===== src/rtl/color_detector_pkg.sv =====
`default_nettype none
// +------------------------------------------------------------------------+
// | color_detector_pkg                                                     |
// | Shared types, window geometry and winner selection for color_detector. |
// | Revision: 1.0                                                          |
// +------------------------------------------------------------------------+
package color_detector_pkg;

  typedef enum logic [1:0] {
    NONE  = 2'd0,
    RED   = 2'd1,
    GREEN = 2'd2,
    BLUE  = 2'd3
  } color_e;

  typedef enum logic [0:0] {
    ST_WAIT_SOF = 1'b0,
    ST_ACCUM    = 1'b1
  } state_e;

  localparam int              CNT_W       = 15;
  localparam logic [CNT_W-1:0] CNT_MAX    = {CNT_W{1'b1}};
  localparam logic [CNT_W-1:0] CNT_ONE    = {{(CNT_W-1){1'b0}}, 1'b1};
  localparam logic [9:0]      ROI_X_END   = 10'd320;
  localparam logic [9:0]      ROI_Y_START = 10'd240;
  localparam logic [9:0]      ROI_Y_END   = 10'd480;
  localparam logic [9:0]      EOF_ROW     = 10'd480;

  // Largest count wins, ties resolved RED > GREEN > BLUE.
  function automatic color_e pick_winner(
    input logic [CNT_W-1:0] r,
    input logic [CNT_W-1:0] g,
    input logic [CNT_W-1:0] b,
    input logic [CNT_W-1:0] min_pixels
  );
    color_e           w;
    logic [CNT_W-1:0] c;
    if (r >= g && r >= b) begin
      w = RED;
      c = r;
    end else if (g >= b) begin
      w = GREEN;
      c = g;
    end else begin
      w = BLUE;
      c = b;
    end
    if (c < min_pixels) begin
      w = NONE;
    end
    return w;
  endfunction

endpackage : color_detector_pkg
`default_nettype wire


===== src/rtl/rgb565_classifier.sv =====
`default_nettype none
// +------------------------------------------------------------------------+
// | rgb565_classifier                                                      |
// | Combinational per-pixel dominant-channel classifier for RGB565 data.   |
// | Revision: 1.0                                                          |
// +------------------------------------------------------------------------+
module rgb565_classifier
  import color_detector_pkg::*;
#(
  parameter logic [4:0] SAT_MIN = 5'd12,
  parameter logic [4:0] MARGIN  = 5'd4
) (
  input  logic [15:0] rgb565,
  output color_e      color
);

  logic [5:0] r6;
  logic [5:0] g6;
  logic [5:0] b6;
  logic [5:0] m6;
  logic       is_red;
  logic       is_green;
  logic       is_blue;
  logic       unused_g_lsb;

  // Green uses its top five bits so all channels compare on the same scale.
  assign r6           = {1'b0, rgb565[15:11]};
  assign g6           = {1'b0, rgb565[10:6]};
  assign b6           = {1'b0, rgb565[4:0]};
  assign m6           = {1'b0, MARGIN};
  assign unused_g_lsb = rgb565[5];

  assign is_red   = (r6[4:0] >= SAT_MIN) && (r6 >= g6 + m6) && (r6 >= b6 + m6);
  assign is_green = (g6[4:0] >= SAT_MIN) && (g6 >= r6 + m6) && (g6 >= b6 + m6);
  assign is_blue  = (b6[4:0] >= SAT_MIN) && (b6 >= r6 + m6) && (b6 >= g6 + m6);

  always_comb begin
    color = NONE;
    if (is_red) begin
      color = RED;
    end else if (is_green) begin
      color = GREEN;
    end else if (is_blue) begin
      color = BLUE;
    end
  end

endmodule : rgb565_classifier
`default_nettype wire


===== src/rtl/color_detector.sv =====
`default_nettype none
// +------------------------------------------------------------------------+
// | color_detector                                                         |
// | Per-frame dominant colour classifier over the 2x-upscaled dice window. |
// | Optional: COLOR_DETECTOR_STABLE_EN gates color_id on repeated results. |
// | Revision: 1.0                                                          |
// +------------------------------------------------------------------------+
module color_detector
  import color_detector_pkg::*;
#(
  parameter logic [4:0]       SAT_MIN       = 5'd12,
  parameter logic [4:0]       MARGIN        = 5'd4,
  parameter logic [CNT_W-1:0] MIN_PIXELS    = 15'd500,
  parameter int               STABLE_FRAMES = 3
) (
  input  logic             clk,
  input  logic             reset,
  input  logic             DE,
  input  logic [9:0]       x_pixel,
  input  logic [9:0]       y_pixel,
  input  logic [15:0]      rgb565,
  output logic [1:0]       color_id,
  output logic [CNT_W-1:0] red_cnt,
  output logic [CNT_W-1:0] green_cnt,
  output logic [CNT_W-1:0] blue_cnt,
  output logic             color_valid
);

  logic             de_dly_q, de_dly_d;
  logic [9:0]       x_dly_q, x_dly_d;
  logic [9:0]       y_dly_q, y_dly_d;
  logic             aln_vld_q, aln_vld_d;
  state_e           state_q, state_d;
  logic [CNT_W-1:0] red_acc_q, red_acc_d;
  logic [CNT_W-1:0] green_acc_q, green_acc_d;
  logic [CNT_W-1:0] blue_acc_q, blue_acc_d;
  logic [CNT_W-1:0] red_out_q, red_out_d;
  logic [CNT_W-1:0] green_out_q, green_out_d;
  logic [CNT_W-1:0] blue_out_q, blue_out_d;
  color_e           color_id_q, color_id_d;
  logic             color_valid_q, color_valid_d;

  color_e           pix_class;
  color_e           raw_winner;
  logic             sof;
  logic             eof;
  logic             sample;

`ifdef COLOR_DETECTOR_STABLE_EN
  localparam logic [2:0] STAB_CNT = 3'(STABLE_FRAMES);
  logic [2:0] rep_q, rep_d;
  color_e     last_raw_q, last_raw_d;
`else
  logic       unused_stable_cfg;
  assign unused_stable_cfg = (STABLE_FRAMES != 0);
`endif

  rgb565_classifier #(
    .SAT_MIN (SAT_MIN),
    .MARGIN  (MARGIN)
  ) u_classifier (
    .rgb565 (rgb565),
    .color  (pix_class)
  );

  // aln_vld_q keeps the post-reset zero in x/y_dly_q from faking a start of frame.
  assign sof    = aln_vld_q && (x_dly_q == 10'd0) && (y_dly_q == 10'd0);
  assign eof    = aln_vld_q && (x_dly_q == 10'd0) && (y_dly_q == EOF_ROW);
  assign sample = de_dly_q && (x_dly_q < ROI_X_END) &&
                  (y_dly_q >= ROI_Y_START) && (y_dly_q < ROI_Y_END) &&
                  !x_dly_q[0] && !y_dly_q[0];

  assign raw_winner = pick_winner(red_acc_q, green_acc_q, blue_acc_q, MIN_PIXELS);

  always_comb begin
    de_dly_d      = DE;
    x_dly_d       = x_pixel;
    y_dly_d       = y_pixel;
    aln_vld_d     = 1'b1;
    state_d       = state_q;
    red_acc_d     = red_acc_q;
    green_acc_d   = green_acc_q;
    blue_acc_d    = blue_acc_q;
    red_out_d     = red_out_q;
    green_out_d   = green_out_q;
    blue_out_d    = blue_out_q;
    color_id_d    = color_id_q;
    color_valid_d = 1'b0;
`ifdef COLOR_DETECTOR_STABLE_EN
    rep_d         = rep_q;
    last_raw_d    = last_raw_q;
`endif
    case (state_q)
      ST_WAIT_SOF: begin
        if (sof) begin
          red_acc_d   = '0;
          green_acc_d = '0;
          blue_acc_d  = '0;
          state_d     = ST_ACCUM;
        end
      end
      ST_ACCUM: begin
        if (sample) begin
          case (pix_class)
            RED:     if (red_acc_q != CNT_MAX) red_acc_d = red_acc_q + CNT_ONE;
            GREEN:   if (green_acc_q != CNT_MAX) green_acc_d = green_acc_q + CNT_ONE;
            BLUE:    if (blue_acc_q != CNT_MAX) blue_acc_d = blue_acc_q + CNT_ONE;
            default: ;
          endcase
        end
        if (eof) begin
          red_out_d     = red_acc_q;
          green_out_d   = green_acc_q;
          blue_out_d    = blue_acc_q;
          color_valid_d = 1'b1;
          state_d       = ST_WAIT_SOF;
`ifdef COLOR_DETECTOR_STABLE_EN
          if ((raw_winner == last_raw_q) && (rep_q != 3'd0)) begin
            rep_d = (rep_q >= STAB_CNT) ? rep_q : rep_q + 3'd1;
          end else begin
            rep_d = 3'd1;
          end
          last_raw_d = raw_winner;
          if (rep_d >= STAB_CNT) begin
            color_id_d = raw_winner;
          end
`else
          color_id_d = raw_winner;
`endif
        end
      end
      default: state_d = ST_WAIT_SOF;
    endcase
  end

  always_ff @(posedge clk) begin
    if (reset) begin
      de_dly_q      <= 1'b0;
      x_dly_q       <= '0;
      y_dly_q       <= '0;
      aln_vld_q     <= 1'b0;
      state_q       <= ST_WAIT_SOF;
      red_acc_q     <= '0;
      green_acc_q   <= '0;
      blue_acc_q    <= '0;
      red_out_q     <= '0;
      green_out_q   <= '0;
      blue_out_q    <= '0;
      color_id_q    <= NONE;
      color_valid_q <= 1'b0;
`ifdef COLOR_DETECTOR_STABLE_EN
      rep_q         <= 3'd0;
      last_raw_q    <= NONE;
`endif
    end else begin
      de_dly_q      <= de_dly_d;
      x_dly_q       <= x_dly_d;
      y_dly_q       <= y_dly_d;
      aln_vld_q     <= aln_vld_d;
      state_q       <= state_d;
      red_acc_q     <= red_acc_d;
      green_acc_q   <= green_acc_d;
      blue_acc_q    <= blue_acc_d;
      red_out_q     <= red_out_d;
      green_out_q   <= green_out_d;
      blue_out_q    <= blue_out_d;
      color_id_q    <= color_id_d;
      color_valid_q <= color_valid_d;
`ifdef COLOR_DETECTOR_STABLE_EN
      rep_q         <= rep_d;
      last_raw_q    <= last_raw_d;
`endif
    end
  end

  assign color_id    = color_id_q;
  assign red_cnt     = red_out_q;
  assign green_cnt   = green_out_q;
  assign blue_cnt    = blue_out_q;
  assign color_valid = color_valid_q;

endmodule : color_detector
`default_nettype wire


===== config.mk =====
export PLATFORM = asap7
export DESIGN_NAME = color_detector
export DESIGN_NICKNAME = d
export VERILOG_FILES = /design/src/rtl/color_detector_pkg.sv /design/src/rtl/rgb565_classifier.sv /design/src/rtl/color_detector.sv
export SDC_FILE = /design/constraint.sdc
export NUM_CORES = 1
export LEC_CHECK = 0
export ABC_AREA = 1
export BUFFER_PORTS_ARGS = -buffer_cell BUFx2_ASAP7_75t_R
export CAP_MARGIN = 0
export CORE_UTILIZATION = 40
export CORNER = TC
export CTS_BUF_LIST = BUFx16f_ASAP7_75t_R
export CTS_CLUSTER_DIAMETER = 5
export CTS_CLUSTER_SIZE = 14
export DETAILED_ROUTE_END_ITERATION = 8
export GPL_ROUTABILITY_DRIVEN = 0
export PLACE_DENSITY = 0.62
export SETUP_SLACK_MARGIN = 2.0
export SYNTH_ARGS = -nofsm -noshare
export SYNTH_HDL_FRONTEND = slang
export SYNTH_SLANG_ARGS = --single-unit

===== constraint.sdc =====
# times in ps, capacitances in fF
create_clock -name clk -period 401 [get_ports clk]
set_clock_uncertainty 15 [all_clocks]
set_input_delay 40.1 -clock clk [delete_from_list [all_inputs] [get_ports clk]]
set_output_delay 40.1 -clock clk [all_outputs]
set_load 1 [all_outputs]

==> impl_results.md, run 1 <==
* Skew-Pair Late Insertion Delay at ~61 ps
* Switching pwr at ~0.25 mW
* Max Slew Vio Count at 0
* Largest family of logic cells by synthesized area: simple AND/OR/NAND/NOR gates
* DP HPWL at between 2000 and 2500 µm
* Cell repeated most along the worst path: NAND2x1
* Fraction of synthesized cell area in xor and xnor cells at 5.29%
* Synth Flop Type: DFFHQNx1
* Diode count at 0
* Vias in the first global route at roughly 8500
* Detailed-route DRC error count at 0
* Crit start category: flip-flop
* Slew @ Worst Pin at roughly 190 ps
* Path depth of the worst reg2reg path at 10
* Non-Filler Cell Area, Final at around 150 µm²
* Worst-path maximum fanout at 15
* Placed instance area at around 140 µm²
* CP Cell Sequence: NOR2x1, NAND2x1, NOR2x1, AND2x2, NAND2x1, NAND2x1, INVx1, AOI21x1, NAND2x1, AOI21x1
* Top cell type by total area after synthesis: DFFHQNx1
* Setup CP Type: flip-flop to flip-flop
* Register area share after synthesis at 26.5%
* Clock buffer depth at 2
* CP max stage delay at ~77 ps
* Slew headroom at 40.5%
* Cts repair resizes at 0
* CP arrival at between 400 and 500 ps
* F_max at between 2000 and 3000 MHz
* Count of cell types in the netlist at 31
* Mapped cell area at between 100 and 150 µm²
* H-tree levels at 4
* Yosys reg bits at around 120
* Core region area at around 310 µm²
* CP Capture Type: flip-flop
* Worst R2R Start: blue_acc_q[1]
* # setup viols final at 0
* DRT Pass-1 Iters at 6
* Total Power at 1.00 mW
* Vias at 9139
* Syn_area_per_cell at 0.114 µm²
* Initial Util at about two fifths
* Crit share post-route at 95.3%
* Clock network fraction of total power at between 50% and 60%
* Pwr Density at 6760 mW/mm²
* CTS buffer count at 17
* Clk pin slew, worst setup/hold paths at ~12 ps
* FF-to-FF End: blue_acc_q[9]
* Drt via density at ~6.6
* Full die area at 394 µm²
* Worst slack, placed at roughly 28 ps
* Final Routed Wirelength at around 2600 µm
* Die height at around 20 µm
* Setup TNS at 0 ps
* Site Rows at 65
* Synth Instances at 1116
* Max Cap Viol at 0
* # IOs at between 80 and 90
* Final ANT Viol Nets at 0
* Hold Crit Class: primary input to flip-flop
* PortBufs at 85
* Area growth, synth to finish at 16.3%
* Hold depth at 4
* Average wire per standard cell at 1.88 µm
* Final core utilization at between 40% and 50%
* Root buffer cell: BUFx16f
* Final nets at about 1300
* Flop2flop setup slack at 19 ps
* Hold EP: color_id[1]
* Worst Path Required at between 400 and 500 ps
* Sequential share of power at 35.0%
* Int Power at 0.753 mW
* HP Start: reset
* CTS tree: done
* Overflow left after global routing at 0
* First-pass GRT wire length at ~4200 µm
* Compound-cell area share of the yosys netlist at ~23%
* Largest net degree at the start of global routing at 42
* Post-CTS setup buffer count at 0
* Unrepaired setup endpoints after global routing: no
* Most frequent cells after synthesis: 193 x NAND2x1, 166 x INVx1, 119 x NOR2x1, 118 x OAI21x1, 116 x DFFHQNx1
* Ys async rst share at 0%
* Ranking of synthesized cells by area: DFFHQNx1 27%, NAND2x1 13%, OAI21x1 11%
* Global-route usage over all layers at approximately 8.5%
* Simple-gate share of the synthesized area at 34.3%
* Logic pwr share at under 10%
* CP max stage cell: AOI21x1
* Net Sw Frac at between 20% and 30%
* Die W at around 20 µm
* Most frequent cell after synthesis: NAND2x1
* Static leakage power at about 150 nW
* Hold_buf cts at 43
* Status: finished, final reports clean
* Synth top area share at approximately a quarter
* Sink Count at between 100 and 150
* Iter 0 DRT Violations at 73
* Syn_nets at approximately 1200
* VDD IR max at around 4.0 mV
* Final worst slack at 19.0 ps
* Adder-cell share of the synthesized area at less than 1%
* Share of post-route cells with drive strength above 1 at about a quarter
* Synth warn at 1
* Final hold vios at 0
* Fin crit period at ~380 ps
[sequential cells by signal, indices dropped and copies added (netlist names)]
name,flops
color_valid,1
state_q,1
aln_vld_q,1
green_cnt,15
de_dly_q,1
blue_acc_q,15
red_cnt,15
y_dly_q,10
blue_cnt,15
red_acc_q,15
x_dly_q,10
color_id,2
green_acc_q,15
[power by group through the flow]
stage | sequential, mW | clock (mW) | combinational, mW
finish | 0.351 | 0.574 | 0.0766
global route | 0.350 | 0.591 | 0.0808
CTS | 0.351 | 0.580 | 0.0770
detailed placement | 0.359 | 0 | 0.0700
global placement | 0.359 | 0 | 0.0696
floorplan | 0.359 | 0 | 0.0591
[metrics by stage]
stage	instances	hold slack [ps]
3_3_place_gp	1314	36.6
4_1_cts	1389	11.6
5_1_grt	1389	15.3
3_5_place_dp	1314	36.8
2_1_floorplan	1116	32.1
6_report	1389	15.1
[layout by cell type, fill, tap and decap left out, types with 6 or more instances in the layout]
cell      instances
INVx1           166
BUFx2           128
NAND2x1         193
OAI21x1         118
AND2x2           43
BUFx16f          21
NOR3x1            9
NAND3x1          30
OA21x2           18
XOR2x2           32
XNOR2x2          10
OR3x1             6
NOR2x1          119
AO21x1           19
AND4x1           10
INVx2             6
DFFHQNx1        116
AND3x1           35
MAJx2             7
BUFx3            47
AOI21x1          92
[critical path: cells and delay by family, from the launching register on]
kind            cells  cell delay (ps)
compound gates      2               93
buf+inv             1               13
flops               1               67
simple gates        7              167
[layout make-up]
type,count,area (µm²)
fillers,1659,165
multi-input cells,763,80.8
flip-flops and latches,116,33.8
repair buffers,177,13.7
inverters,171,7.55
clock buffers,21,6.74
well taps,130,3.79
clock inverters,11,1.79
[metal layers]
metal / share of wire, % / wire, µm / track usage, % / up-vias
M1: - / - / - / 3765
M2: 41 / 1070 / 19.8 / 4949
M3: 49 / 1290 / 17.3 / 358
M4: 7.2 / 188 / 1.99 / 67
M5: 2.4 / 63 / 1.95 / 0
M6: 0 / 0 / 0 / 0
M7: 0 / 0 / 0 / -
[worst max path at each step]
stage             startpoint              to  depth (start not counted)  slack, ps
3_3_place_gp   blue_acc_q[1]   blue_acc_q[0]                         10         28
5_1_grt        blue_acc_q[1]  blue_acc_q[10]                         10          3
6_report       blue_acc_q[1]   blue_acc_q[9]                         10         19
3_5_place_dp   blue_acc_q[1]   blue_acc_q[0]                         10         28
2_1_floorplan  blue_acc_q[0]  blue_acc_q[12]                         10         63
4_1_cts        blue_acc_q[1]   blue_acc_q[9]                         10         20
[logic make-up (layout without fill, tap and decap cells)]
family / after synthesis / in the layout
XOR/XNOR: 42 / 42
adder cells (fa/ha/maj): 7 / 7
AND/OR/NAND/NOR: 458 / 458
flip-flops: 116 / 116
AO/OA/AOI/OAI: 256 / 256
buffers and inverters: 237 / 380
No activity file was read; power rests on OpenSTA's default activity.
==> run 2, diff against run 1 <==
Settings changed: BUFFER_PORTS_ARGS -buffer_cell BUFx2_ASAP7_75t_R to not set, DONT_BUFFER_PORTS set to 1, PLACE_DENSITY 0.62 to 0.6.
==> impl_results.md, run 2 (same netlist as run 1, synthesis figures left out) <==
* Diode count at 0 (unchanged)
* Average wire per standard cell at 2.02 µm (+7.2%)
* Unrepaired setup endpoints after global routing: no
* Share of post-route cells with drive strength above 1 at 21.6% (-4.9 points)
* Most frequent cells in the layout: 193 x NAND2x1, 166 x INVx1, 119 x NOR2x1, 118 x OAI21x1, 116 x DFFHQNx1
* Pwr Density at 6760 mW/mm² (about the same)
* Clock buffer depth at 2 (unchanged)
* Final Routed Wirelength at 2650 µm (+1.2%)
* Max Cap Viol at 0 (unchanged)
* Worst Path Required at 434 ps (+10 ps)
* Die height at 19.8 µm (unchanged)
* Setup CP Type: flip-flop to flip-flop
* Skew-Pair Late Insertion Delay at 62 ps (about the same)
* # IOs at 87 (unchanged)
* PortBufs at 0 (-100%)
* Static leakage power at 138 nW (-6.8%)
* First-pass GRT wire length at 4190 µm (-0.55%)
* Root buffer cell: BUFx16f
* Drt via density at 6.71 (+2.0%)
* Setup TNS at 0 ps (unchanged)
* VDD IR max at 4.18 mV (+5.2%)
* Largest net degree at the start of global routing at 43 (+2.4%)
* Site Rows at 65 (unchanged)
* Minimum hold slack at 1.76 ps (-13.3 ps)
* CTS tree: done
* Footprint of the multi-input gates at 80.8 µm² (unchanged)
* Worst-path maximum fanout at 13 (-2)
* Net Sw Frac at 25.1% (+0.36 points)
* H-tree levels at 4 (unchanged)
* FF/Latch Area at 33.8 µm² (unchanged)
* Vias at 8796 (-3.8%)
* M3 Routed Length at 1300 µm (+0.46%)
* Core region area at 313 µm² (unchanged)
* Logic pwr share at 7.2% (-0.5 points)
* Initial Util at 40.7% (unchanged)
* Vias in the first global route at 8193 (-4.1%)
* Die W at 19.8 µm (unchanged)
* Total Power at 0.961 mW (-4.0%)
* Full die area at 394 µm² (unchanged)
* Sink Count at 116 (unchanged)
* Hold Crit Class: primary input to flip-flop
* Int Power at 0.720 mW (-4.5%)
* Area growth, synth to finish at 11.6%
* Crit share post-route at 91.4% (-3.9 points)
* Hold_buf cts at 58 (+35%)
* Sequential share of power at 36.5% (+1.5 points)
* Global-route usage over all layers at 8.56% (+0.10 points)
* Max Slew Vio Count at 0 (unchanged)
* Most common cell after layout, fill and taps aside: NAND2x1
* CP Capture Type: flip-flop
* CP arrival at 400 ps (-6 ps)
* DP HPWL at 2020 µm (-1.8%)
* CTS buffer count at 17 (unchanged)
* Crit start category: flip-flop
* Fill count at 1651 (-0.48%)
* DRT M2 WL at 1090 µm (+1.3%)
* Post-CTS setup buffer count at 0 (unchanged)
* Overflow left after global routing at 0 (unchanged)
* # setup viols final at 0 (unchanged)
* Final ANT Viol Nets at 0 (unchanged)
* Status: finished, final reports clean
* Fin crit period at 367 ps (-15.5 ps)
* F_max at 2730 MHz (+4.2%)
* DRT Pass-1 Iters at 4 (-2)
* Slew @ Worst Pin at 115 ps (-75.4 ps)
* Clk pin slew, worst setup/hold paths at 11 ps (about the same)
* Final hold vios at 0 (unchanged)
* M4 WL at 200 µm (+6.4%)
* Detailed-route DRC error count at 0 (unchanged)
* Slew headroom at 64.0% (+24 points)
* Switching pwr at 0.241 mW (-2.6%)
* Iter 0 DRT Violations at 96 (+32%)
* Clock network fraction of total power at 56.3% (-1.0 points)
* Final nets at 1207 (-6.1%)
==> run 2: cell count changes in the layout (fill, tap and decap cells not counted), moves of 2 or more <==
cell,change
BUFx3,-12
INVx3,+2
BUFx2,-68
BUFx16f,-2
==> run 2: final cells by class <==
cell class                      count  area share, %
Clock buffer                       19           4.28
Clock inverter                     13           1.52
Inverter                          171           5.31
Multi-Input combinational cell    763           56.8
Sequential cell                   116           23.8
Tap cell                          130           2.67
Timing Repair Buffer               99           5.66
==> run 2: stage by stage <==
stage	worst slack, ps	area, µm²	util, %	std cells
detailed placement	44.4	129	41.4	1218
floorplan	63.3	127	-	1116
finish	34.5	142	45.5	1311
CTS	36.8	142	45.4	1308
global route	18.7	142	45.5	1311
global placement	46.6	129	41.4	1218
==> run 2: metal layers <==
layer	vias up	part of all wire (%)	GRT usage, %
M1	3609	-	-
M2	4802	41	19.4
M3	329	49	17.3
M4	56	7.6	3.02
M5	0	2.3	1.91
M6	0	0	0
M7	-	0	0
==> run 2: path summary, 6_finish.rpt <==
check                                       end  slack, ps           start  cells after the start
worst max-delay path            green_acc_q[11]         34  green_acc_q[0]                     11
worst min-delay path                 y_dly_q[6]          2      y_pixel[6]                      3
worst max register to register  green_acc_q[11]         34  green_acc_q[0]                     11
worst min register to register       red_cnt[6]         37      red_cnt[6]                      1
==> run 2: critical path: stages (launching register included) <==
cell	delay, ps
DFFHQNx1	71
NOR2x1	36
AND2x2	33
NAND2x1	22
NOR2x2	25
NAND3x1	28
NOR2x1	20
NOR2x1	15
AOI21x1	11
BUFx3	38
NAND2x1	22
AOI21x1	12
==> run 2: power by group through the flow <==
stage / clock, mW / combinational [mW] / sequential [mW]
3_5_place_dp: 0 / 0.0556 / 0.359
3_3_place_gp: 0 / 0.0552 / 0.359
5_1_grt: 0.559 / 0.0728 / 0.350
2_1_floorplan: 0 / 0.0591 / 0.359
6_report: 0.542 / 0.0689 / 0.351
4_1_cts: 0.546 / 0.0689 / 0.351
==> run 3, diff against run 2 <==
Settings changed: HOLD_SLACK_MARGIN set to 8.0, RECOVER_POWER set to 100.
==> impl_results.md, run 3 (same netlist as run 1, synthesis figures left out) <==
* Max Cap Viol at 0 (unchanged)
* Setup CP Type: flip-flop to flip-flop
* Levels on crit path at 11 (unchanged)
* Slew headroom at 7.75% (-56 points)
* Diode count at 0 (unchanged)
* First-pass GRT wire length at 4200 µm (+0.21%)
* Top Family by Delay on Critical Path: simple AND/OR/NAND/NOR gates
* Max Slew Vio Count at 0 (unchanged)
* DRT Pass-1 Iters at 4 (unchanged)
* CP Capture Type: flip-flop
* Vias at 8789 (-0.080%)
* Full die area at 394 µm² (unchanged)
* Site Rows at 65 (unchanged)
* Crit share post-route at 92.6% (+1.2 points)
* H-tree levels at 4 (unchanged)
* CTS buffer count at 17 (unchanged)
* FF-to-FF End: blue_acc_q[11]
* Largest net degree at the start of global routing at 44 (+2.3%)
* VDD IR max at 4.19 mV (about the same)
* Final Routed Wirelength at 2650 µm (about the same)
* Die W at 19.8 µm (unchanged)
* Final hold vios at 0 (unchanged)
* Hold EP: y_dly_q[8]
* CP max stage delay at 69 ps (-2 ps)
* Root buffer cell: BUFx16f
* DP HPWL at 2020 µm (unchanged)
* Setup TNS at 0 ps (unchanged)
* Fill count at 1650 (-0.061%)
* Share of post-route cells with drive strength above 1 at 21.9% (+0.33 points)
* Final ANT Viol Nets at 0 (unchanged)
* Core region area at 313 µm² (unchanged)
* Hold depth at 4 (+1)
* Final nets at 1212 (+0.41%)
* Clock buffer depth at 2 (unchanged)
* Final core utilization at 45.5% (+0.061 points)
* Initial Util at 40.7% (unchanged)
* CP Cell Sequence: NOR2x1, NAND2x1, NOR2x1, AND2x2, NAND2x1, NAND2x1, INVx1, AOI21x1, BUFx2, NAND2x1, AOI21x1
* Worst R2R Start: blue_acc_q[1]
* Static leakage power at 138 nW (about the same)
* Area growth, synth to finish at 11.8%
* CP max stage cell: DFFHQNx1
* Worst Path Required at 431 ps (-3 ps)
* Crit start category: flip-flop
* Detailed-route DRC error count at 0 (unchanged)
* Flop2flop setup slack at 30 ps (-5 ps)
* Clk pin slew, worst setup/hold paths at 13 ps (about the same)
* Hold Crit Class: primary input to flip-flop
* # IOs at 87 (unchanged)
* Most common cell after layout, fill and taps aside: NAND2x1
* Crit path buffers/inverters at 2 (+1)
* Unrepaired setup endpoints after global routing: no
* Cell repeated most along the worst path: NAND2x1
* Path depth of the worst reg2reg path at 11 (unchanged)
* Global-route usage over all layers at 8.58% (+0.016 points)
* Footprint of the multi-input gates at 80.8 µm² (unchanged)
* Die height at 19.8 µm (unchanged)
* Skew-Pair Late Insertion Delay at 62 ps (about the same)
* Average wire per standard cell at 2.01 µm (-0.34%)
* Vias in the first global route at 8246 (+0.65%)
* CTS tree: done
* Overflow left after global routing at 0 (unchanged)
* Status: finished, final reports clean
* Sink Count at 116 (unchanged)
* Most frequent cells in the layout: 193 x NAND2x1, 166 x INVx1, 119 x NOR2x1, 118 x OAI21x1, 116 x DFFHQNx1
* Fin crit period at 371 ps (+4.77 ps)
* F_max at 2690 MHz (-1.3%)
* FF/Latch Area at 33.8 µm² (unchanged)
* # setup viols final at 0 (unchanged)
* Slew @ Worst Pin at 295 ps (+180 ps)
* Total Power at 0.961 mW (about the same)
* PortBufs at 0 (unchanged)
* HP Start: y_pixel[8]
* Worst-path maximum fanout at 15 (+2)
* Pwr Density at 6750 mW/mm² (-0.12%)
* Drt via density at 6.68 (-0.46%)
* CP arrival at 401 ps (+2 ps)
* Iter 0 DRT Violations at 90 (-6.3%)
==> run 3: worst max path at each step <==
stage                         from         endpoint  slack [ps]
finish               blue_acc_q[1]   blue_acc_q[11]          30
global route                 reset     green_cnt[4]          13
CTS                 green_acc_q[0]  green_acc_q[11]          37
detailed placement  green_acc_q[0]  green_acc_q[10]          44
global placement    green_acc_q[0]  green_acc_q[10]          47
floorplan            blue_acc_q[0]   blue_acc_q[12]          63
==> run 3: layer usage <==
metal,routed length [µm],vias up,part of all wire (%),track usage [%]
M3,1300,326,49,17.3
M6,0,0,0,0
M7,0,-,0,0
M1,-,3619,-,-
M2,1090,4788,41,19.4
M5,64,0,2.4,2.00
M4,199,56,7.5,3.01
==> run 3: repair_timing <==
action	in CTS	in global routing
endpoints found under the hold margin	64	0
hold buffers	66	0
setup buffers	0	0
==> run 3: final cells by class <==
type / instances / area share [%]
multi-input combinational: 763 / 56.7
sequential: 116 / 23.8
timing repair buffer: 104 / 5.78
inverter: 171 / 5.30
clock buffer: 19 / 4.28
tap: 130 / 2.66
clock inverter: 13 / 1.52
==> run 3: metrics by stage <==
step	worst slack (ps)	instance area [µm²]	std cells	hold WS (ps)
5_1_grt	12.9	142	1316	14.8
3_3_place_gp	46.6	129	1218	28.7
6_report	29.7	142	1316	17.5
4_1_cts	36.7	143	1316	15.7
3_5_place_dp	44.4	129	1218	28.5
2_1_floorplan	63.3	127	1116	32.1
==> run 3: tightest hold or removal path: cells and delay by family <==
kind	cells	cell delay, ps
and+or+nand+nor	1	18
buffers and inverters	3	49
==> run 3: report_power, final <==
| part | switching [mW] | internal [mW] |
|---|---|---|
| clock | 0.199 | 0.342 |
| combinational | 0.0396 | 0.0296 |
| sequential | 0.00279 | 0.348 |
| total | 0.241 | 0.720 |
